**config.mk**
```make
export PLATFORM = asap7
export DESIGN_NAME = serial_add_sub
export DESIGN_NICKNAME = d
export VERILOG_FILES = /design/src/rtl/serial_add_sub_pkg.sv /design/src/rtl/full_adder.sv /design/src/rtl/serial_add_sub.sv
export SDC_FILE = /design/constraint.sdc
export NUM_CORES = 1
export LEC_CHECK = 0
export ABC_AREA = 1
export BUFFER_PORTS_ARGS = -buffer_cell BUFx2_ASAP7_75t_R
export CAP_MARGIN = 25
export CORE_MARGIN = 2
export CORE_UTILIZATION = 40
export CORNER = BC
export CTS_BUF_LIST = BUFx8_ASAP7_75t_R
export DETAILED_ROUTE_END_ITERATION = 6
export GPL_TIMING_DRIVEN = 0
export HOLD_SLACK_MARGIN = 5.0
export SETUP_SLACK_MARGIN = 10.0
export SLEW_MARGIN = 30
export SYNTH_ARGS = -nofsm -noshare
export SYNTH_HDL_FRONTEND = slang
export SYNTH_HIERARCHICAL = 1
export SYNTH_MINIMUM_KEEP_SIZE = 0
export SYNTH_SLANG_ARGS = --single-unit
```
**constraint.sdc**
```tcl
# times in ps, capacitances in fF
create_clock -name clk_i -period 160 [get_ports clk_i]
set_clock_uncertainty 20 [all_clocks]
set_input_delay 24 -clock clk_i [delete_from_list [all_inputs] [get_ports clk_i]]
set_output_delay 24 -clock clk_i [all_outputs]
set_load 0.5 [all_outputs]
```
**src/rtl/serial_add_sub_pkg.sv**
```systemverilog
// Shared types and sizing helpers for the serial adder/subtractor.
package serial_add_sub_pkg;

    localparam int STATE_W = 2;

    typedef enum logic [STATE_W-1:0] {
        ST_IDLE = 2'd0,
        ST_RUN  = 2'd1,
        ST_DONE = 2'd2
    } state_e;

    // Number of RUN cycles needed to walk the whole operand.
    function automatic int calc_steps(input int width, input int bpc);
        return width / bpc;
    endfunction

    // Step counter width; never narrower than one bit.
    function automatic int calc_cnt_w(input int steps);
        return (steps > 1) ? $clog2(steps) : 1;
    endfunction

endpackage

```
**src/rtl/full_adder.sv**
```systemverilog
// One-bit full adder cell used to build the slice ripple chain.
module full_adder (
    input  logic a_i,
    input  logic b_i,
    input  logic c_i,
    output logic s_o,
    output logic c_o
);

    assign s_o = a_i ^ b_i ^ c_i;
    assign c_o = (a_i & b_i) | (a_i & c_i) | (b_i & c_i);

endmodule

```
**src/rtl/serial_add_sub.sv**
```systemverilog
// Multi-cycle two's-complement adder/subtractor: LSB-first, BITS_PER_CYCLE
// bits per clock, carry held in a register between slices.
module serial_add_sub
    import serial_add_sub_pkg::*;
#(
    parameter int WIDTH          = 8,
    parameter int BITS_PER_CYCLE = 1
) (
    input  logic             clk_i,
    input  logic             rst_i,
    input  logic             start_i,
    input  logic             sub_i,
    input  logic             carry_in_i,
    input  logic [WIDTH-1:0] a_i,
    input  logic [WIDTH-1:0] b_i,
    output logic             ready_o,
    output logic             busy_o,
    output logic             done_o,
    output logic [WIDTH-1:0] sum_o,
    output logic             carry_out_o,
    output logic             overflow_o
);

    localparam int BPC   = BITS_PER_CYCLE;
    localparam int STEPS = calc_steps(WIDTH, BITS_PER_CYCLE);
    localparam int CNT_W = calc_cnt_w(STEPS);

    generate
        if ((WIDTH < 2) || ((WIDTH % BITS_PER_CYCLE) != 0)) begin : g_bad_params
            $error("serial_add_sub: WIDTH must be >= 2 and a multiple of BITS_PER_CYCLE");
        end
    endgenerate

    state_e             state_q, state_d;
    logic [WIDTH-1:0]   a_q, a_d;
    logic [WIDTH-1:0]   b_q, b_d;
    logic [WIDTH-1:0]   res_q, res_d;
    logic               carry_q, carry_d;
    logic [CNT_W-1:0]   cnt_q, cnt_d;
    logic [WIDTH-1:0]   sum_q, sum_d;
    logic               cout_q, cout_d;
    logic               ovf_q, ovf_d;

    logic [BPC:0]       chain_c_s;
    logic [BPC-1:0]     slice_sum_s;
    logic [WIDTH-1:0]   slice_ext_s;
    logic [WIDTH-1:0]   res_shift_s;
    logic               last_step_s;

    // Slice ripple chain: low bits of the operand registers plus the held carry.
    assign chain_c_s[0] = carry_q;
    for (genvar i = 0; i < BPC; i++) begin : g_slice
        full_adder u_fa (
            .a_i (a_q[i]),
            .b_i (b_q[i]),
            .c_i (chain_c_s[i]),
            .s_o (slice_sum_s[i]),
            .c_o (chain_c_s[i+1])
        );
    end

    // New slice bits enter the result register from the MSB side.
    assign slice_ext_s = WIDTH'(slice_sum_s);
    assign res_shift_s = (res_q >> BPC) | (slice_ext_s << (WIDTH - BPC));
    assign last_step_s = (cnt_q == CNT_W'(STEPS - 1));

    // Next-state and datapath control for IDLE/RUN/DONE.
    always_comb begin
        state_d = state_q;
        a_d     = a_q;
        b_d     = b_q;
        res_d   = res_q;
        carry_d = carry_q;
        cnt_d   = cnt_q;
        sum_d   = sum_q;
        cout_d  = cout_q;
        ovf_d   = ovf_q;
        case (state_q)
            ST_IDLE, ST_DONE: begin
                if (start_i) begin
                    // Subtraction is a + ~b + ~borrow_in.
                    a_d     = a_i;
                    b_d     = sub_i ? ~b_i : b_i;
                    carry_d = sub_i ? ~carry_in_i : carry_in_i;
                    res_d   = {WIDTH{1'b0}};
                    cnt_d   = {CNT_W{1'b0}};
                    state_d = ST_RUN;
                end else begin
                    state_d = ST_IDLE;
                end
            end
            ST_RUN: begin
                a_d     = a_q >> BPC;
                b_d     = b_q >> BPC;
                res_d   = res_shift_s;
                carry_d = chain_c_s[BPC];
                if (last_step_s) begin
                    // Publish only complete results; overflow uses the MSB cell's carries.
                    sum_d   = res_shift_s;
                    cout_d  = chain_c_s[BPC];
                    ovf_d   = chain_c_s[BPC] ^ chain_c_s[BPC-1];
                    cnt_d   = {CNT_W{1'b0}};
                    state_d = ST_DONE;
                end else begin
                    cnt_d   = cnt_q + CNT_W'(1);
                end
            end
            default: begin
                state_d = ST_IDLE;
            end
        endcase
    end

    // State and datapath registers with synchronous reset.
    always_ff @(posedge clk_i) begin
        if (rst_i) begin
            state_q <= ST_IDLE;
            a_q     <= {WIDTH{1'b0}};
            b_q     <= {WIDTH{1'b0}};
            res_q   <= {WIDTH{1'b0}};
            carry_q <= 1'b0;
            cnt_q   <= {CNT_W{1'b0}};
            sum_q   <= {WIDTH{1'b0}};
            cout_q  <= 1'b0;
            ovf_q   <= 1'b0;
        end else begin
            state_q <= state_d;
            a_q     <= a_d;
            b_q     <= b_d;
            res_q   <= res_d;
            carry_q <= carry_d;
            cnt_q   <= cnt_d;
            sum_q   <= sum_d;
            cout_q  <= cout_d;
            ovf_q   <= ovf_d;
        end
    end

    assign ready_o     = (state_q == ST_IDLE) || (state_q == ST_DONE);
    assign busy_o      = (state_q == ST_RUN);
    assign done_o      = (state_q == ST_DONE);
    assign sum_o       = sum_q;
    assign carry_out_o = cout_q;
    assign overflow_o  = ovf_q;

endmodule

```
# Word level (Yosys, flattened, before mapping)
# Index checks and enable logic that the tools add are counted.
dict set report totals {
  word_cells 48
  ram_bits 0
  rom_bits 0
  in_bits 21
  latchBits 0
  mem_count 0
  regBits 40
}
dict set report classes {
  add_sub_neg 1
  bitwise 11
  mux 16
  multipliers 0
  magnitude_cmp 0
  eq_ne 5
  div 0
  shift 0
  n_reduce_logical 6
}
# op n
set ops {}
lappend ops {{$pmux W8 S2} 3}
lappend ops {{$mux W8} 4}
lappend ops {{$not A8 Y8} 1}
lappend ops {{$or A7 B8 Y8} 1}
lappend ops {{$mux W3} 2}
lappend ops {{$pmux W3 S2} 1}
lappend ops {{$pmux W2 S2} 1}
lappend ops {{$reduce_and A2 Y1} 2}
lappend ops {{$add A3 B1 Y3 const B} 1}
lappend ops {{$and A1 B1 Y1} 3}
lappend ops {{$eq A3 B3 Y1 const B} 1}
lappend ops {{$mux W1} 3}
lappend ops {{$xor A1 B1 Y1} 3}
lappend ops {{$eq A2 B1 Y1 const B} 1}
lappend ops {{$eq A2 B2 Y1 const B} 1}
lappend ops {{$logic_not A2 Y1} 1}
lappend ops {{$mux W2} 1}
lappend ops {{$ne A2 B1 Y1 const B} 1}
lappend ops {{$ne A2 B2 Y1 const B} 1}
lappend ops {{$or A1 B1 Y1} 2}
lappend ops {{$pmux W1 S2} 1}
lappend ops {{$reduce_bool A2 Y1} 1}
lappend ops {{$reduce_or A2 Y1} 1}
lappend ops {{$logic_or A1 B1 Y1} 1}
lappend ops {{$not A1 Y1} 1}

# Longest topological paths before layout
dict set report logic_depth {
  word_depth 4
  mapped_depth 7
}

# Modules after synthesis
# The synthesis kept the hierarchy.
# module area_per_inst_um2 seq_area_each_um2 instances cells_per_inst
set by_module_without_submodules {}
lappend by_module_without_submodules {serial_add_sub 30.531 11.372 1 238}
lappend by_module_without_submodules {full_adder 0.350 0.000 1 3}

# Worst setup path after synthesis
# No wires, ideal clock.
dict set report synth_timing {
  path_type {reg2reg}
  from {register state_q[0]}
  to {register cnt_q[1]}
  required_ps 124.6
  setup_slack_ps -23.5
  arrival_ps 148.1
  path_buffers 2
  path_stages_with_launch 7
  path_cell_list {DFFHQNx1 -> AND2x2 -> BUFx4f -> NOR2x2 -> BUFx4f -> NAND2x1 -> AOI21x1}
}
dict set report synth_via {
  elab_chain_len 4
  elab_cells_between_ends 8
  classes_between {eq/ne (3); mux (1); reduce/logical (4)}
}
# element line_no
set synth_rtl {}
lappend synth_rtl {{from (decl)} serial_add_sub.sv:34} ;# state_e state_q, state_d;
lappend synth_rtl {{from (signal assigned)} serial_add_sub.sv:127} ;# state_q <= state_d;
lappend synth_rtl {{$eq A2 B2 Y1 / $logic_not A2 Y1 (equally long branches)} serial_add_sub.sv:78} ;# case (state_q)
lappend synth_rtl {{$reduce_or A2 Y1} serial_add_sub.sv:78}
lappend synth_rtl {{$ne A2 B2 Y1 (no source line) / $reduce_bool A2 Y1 (equally long branches)} -}
lappend synth_rtl {{$reduce_and A2 Y1 (no source line)} -}
lappend synth_rtl {{to (signal assigned)} serial_add_sub.sv:122} ;# cnt_q <= {CNT_W{1'b0}};
lappend synth_rtl {{to (signal assigned)} serial_add_sub.sv:132} ;# cnt_q <= cnt_d;
lappend synth_rtl {{to (decl)} serial_add_sub.sv:39} ;# logic [CNT_W-1:0] cnt_q, cnt_d;
# Parallel ways exist; a longest one is shown, timed or not.
# A chain may end at the register's enable or synchronous reset.

# Worst setup path after layout
dict set report layout_timing {
  from {register state_q[0]}
  to {output port busy_o}
}
dict set report layout_via {
  elab_chain_len 1
}
# element line_no
set layout_rtl {}
lappend layout_rtl {{$eq A2 B1 Y1} serial_add_sub.sv:140} ;# assign busy_o = (state_q == ST_RUN);
lappend layout_rtl {{to (decl)} serial_add_sub.sv:17} ;# output logic busy_o,
# No other way between the ends.

==> impl_metrics.yaml <==
synthesis:
  ys_ff_latch: 39
  synth_top_area_share_pct: 36.8
  syn_inst: 241
  async_flop_share_pct: 0
  synth-main-ff-cell: "DFFHQNx1"
  synth_compound_area_share_pct: 25.4
  synth-seq-area-share_pct: 36.8
  synth_xor_area_share_pct: 5.19
  syn_area_um2: 30.9
  synth-simple-area-share_pct: 21.4
  syn_area_per_cell_um2: 0.128
  synth_cell_types: 21
  synth_warnings: 33
  synthAdderAreaFrac_pct: 0.661
  ys_top_cells_by_count: "45 x AOI21x1, 42 x INVx1, 39 x DFFHQNx1"
  synth.net_count: 263
  synth_comb_area_leader: "compound AO/OA/AOI/OAI gates"
  yosysMostFrequentCell: "AOI21x1"
  yosys.area.top_type: "DFFHQNx1"
  synth.area.top_cells: "DFFHQNx1 37%, AOI21x1 17%, NAND2x1 11%"
route:
  post_drt_wl_per_cell_um: 1.53
  vias_per_cell: 5.43
  drc_errors: 0
  wl_m3_um: 279
  dr.pass1.iters: 4
  wl_m2_um: 252
  vias: 2114
  ant_nets: 0
  wl_m4_um: 43
  first_iter_violations: 34
  routed_wl_um: 597
critical_path:
  endpoint_kind: "primary output"
  arrival_ps: 128
  r2r_slack_ps: -8
  reg2reg_depth: 6
  path_common_cell: "BUFx6f"
  max_stage_delay_ps: 52
  r2r-end: "res_q[1]$_SDFFE_PP0P_"
  timing.critical_path.fanout_max: 4
  start_kind: "flip-flop"
  critPathRequiredTime_ps: 116
  cp_cell_sequence: "NOR2x2 -> BUFx6f -> BUFx6f"
  crit_slowest_cell: "DFFHQNx2"
  reg2reg_from: "state_q[0]$_SDFFE_PP0P_"
  worstSetupPathType: "reg2out"
power:
  p_int_uw: 701
  pwr-share-seq_pct: 41.4
  p_sw_share_pct: 27.6
  p_clk_share_pct: 34.0
  power_density_nw_per_um2: 22200
  power_switching_uw: 267
  power_frac_comb_pct: 24.7
  ir_drop_mv: 5.02
  power_leakage_nw: 29.0
sta:
  period_needed_ps: 172
  setup_viol: 34
  setup_tns_ps: -196
  tightest_slew_ps: 50.1
  drv_slew: 0
  min_period_over_period_pct: 108
  fin_ws_ps: -12.3
  rsz0062_at_grt: "yes"
  max_freq_mhz: 5800
  finalHoldViolCount: 0
  hold_ws_ps: 5.48
  max-slew-margin-rel_pct: 84.3
cells_and_area:
  final_nets: 348
  seqCellArea_um2: 11.4
  fill_cells: 396
  area_delta_synth_final_pct: 40.9
  fin_area_um2: 43.5
  utilization_pct: 59.8
  final_layout_size_suffix_gt1_share_pct: 45.3
  multiInputGateArea_um2: 18.1
  antenna_cells: 0
floorplanning:
  core_um2: 72.8
  start_util_pct: 42.4
  ios: 34
  dieArea_um2: 163
  rows: 31
  dieWidth_um: 12.8
  die_height_um: 12.8
run_status:
  status: "finished, violations left"
  violations: "setup timing"
global_route:
  grt_pass1_wl_um: 987
  grt_pass1_vias: 2052
  grt_overflow: 0
  grt_max_degree: 12
  grtUsageTotal_pct: 4.64
worst_hold_path:
  min_path_cells: 5
  holdPathEnd: "a_q[5]$_SDFFE_PP0P_"
  hold_class: "in2reg"
  hp-start: "a_i[5]"
clock_network:
  cts_sinks: 39
  clkLatencyLatePin_ps: 36
  cts.reportedPaths.clkPinSlew_ps: 12
  h-tree-depth: 2
  cts_tree: "done"
  cts-root-buf: "BUFx8"
  cts_buffers: 5
  clk_path_buf_depth: 2
place:
  place.detailed.hpwl_um: 400
  place_area_um2: 35.4
  place_ws_ps: -34.6
  port_buffers: 31
  place_congestion: 0.529
flow_run:
  drv_cap: 0
-- metrics by stage --
step                cells  total power, mW
floorplan             241            0.549
global placement      334            0.575
detailed placement    334            0.575
CTS                   386            0.958
global route          389            0.993
finish                389            0.967
-- cell usage in the layout, fill, tap and decap left out, types with 3 or more instances in the layout --
| cell | synthesis | final |
|---|---|---|
| NAND2x2 | 0 | 19 |
| NOR2x1 | 12 | 11 |
| BUFx2 | 12 | 62 |
| INVx2 | 1 | 4 |
| DFFHQNx1 | 39 | 36 |
| AOI21x1 | 45 | 45 |
| BUFx12f | 0 | 3 |
| AOI22x1 | 7 | 7 |
| NAND3x1 | 10 | 5 |
| OAI21x1 | 11 | 11 |
| BUFx6f | 0 | 18 |
| NAND2x1 | 38 | 19 |
| BUFx8 | 0 | 7 |
| NOR2x2 | 2 | 3 |
| XOR2x2 | 9 | 9 |
| INVx1 | 42 | 40 |
| BUFx3 | 0 | 10 |
| DFFHQNx2 | 0 | 3 |
| NAND3x2 | 0 | 5 |
-- worst max-delay path: cells and delay by family (launching register included) --
family	cells	cell delay (ps)
flops	1	52
buf+inv	2	25
simple gates	1	14
-- how the worst max path moves through the flow --
stage	end	start	cells after the start
CTS	busy_o	state_q[0]$_SDFFE_PP0P_	3
global route	busy_o	state_q[0]$_SDFFE_PP0P_	3
floorplan	cnt_q[1]$_SDFFE_PP0P_	state_q[1]$_SDFFE_PP0P_	6
global placement	cnt_q[1]$_SDFFE_PP0P_	state_q[0]$_SDFFE_PP0P_	5
detailed placement	res_q[2]$_SDFFE_PP0P_	state_q[0]$_SDFFE_PP0P_	5
finish	busy_o	state_q[0]$_SDFFE_PP0P_	3
-- per-layer routing --
metal	vias up	part of all wire (%)	track usage, %
M1	910	-	-
M2	1113	42	9.94
M3	69	47	8.97
M4	22	7.2	2.05
M5	0	3.9	1.66
M6	0	0	0
M7	-	0	0
-- power by group through the flow --
stage | Clock (mW) | Combinational [mW] | Sequential (mW)
after floorplan | 0 | 0.139 | 0.409
after global placement | 0 | 0.164 | 0.410
after detailed placement | 0 | 0.165 | 0.411
after CTS | 0.331 | 0.227 | 0.400
after global routing | 0.343 | 0.249 | 0.401
final | 0.328 | 0.239 | 0.400
-- registers in the layout (all words and copies together), names as in the netlist --
signal / cells
a_q: 8
sum_o: 8
carry_out_o: 1
res_q: 7
state_q: 2
cnt_q: 3
carry_q: 1
b_q: 8
overflow_o: 1
-- cell families (layout without fill, tap and decap cells) --
family                     count (synthesis)  count (layout)
AOI/OAI and AO/OA                         66              66
DFF                                       39              39
adders and majority gates                  1               1
and+or+nand+nor                           65              65
buffers and inverters                     60             146
xor gates and xnor gates                  10              10
-- cell type report --
type / count / area share (%)
timing repair buffer: 79 / 16.1
multi-input combinational: 142 / 41.7
inverter: 45 / 4.79
clock buffer: 7 / 2.82
tap: 62 / 4.16
sequential: 39 / 26.2
buffer: 14 / 4.12
clock inverter: 1 / 0.101
-- repair_timing --
item,CTS,global route
resized for setup,53,21
setup buffers,13,4
endpoints found under the hold margin,22,0
hold buffers,27,0
endpoints found under the setup margin,42,42
gates cloned,4,1
pin swaps,32,22
(Power assumes the default switching activity.)
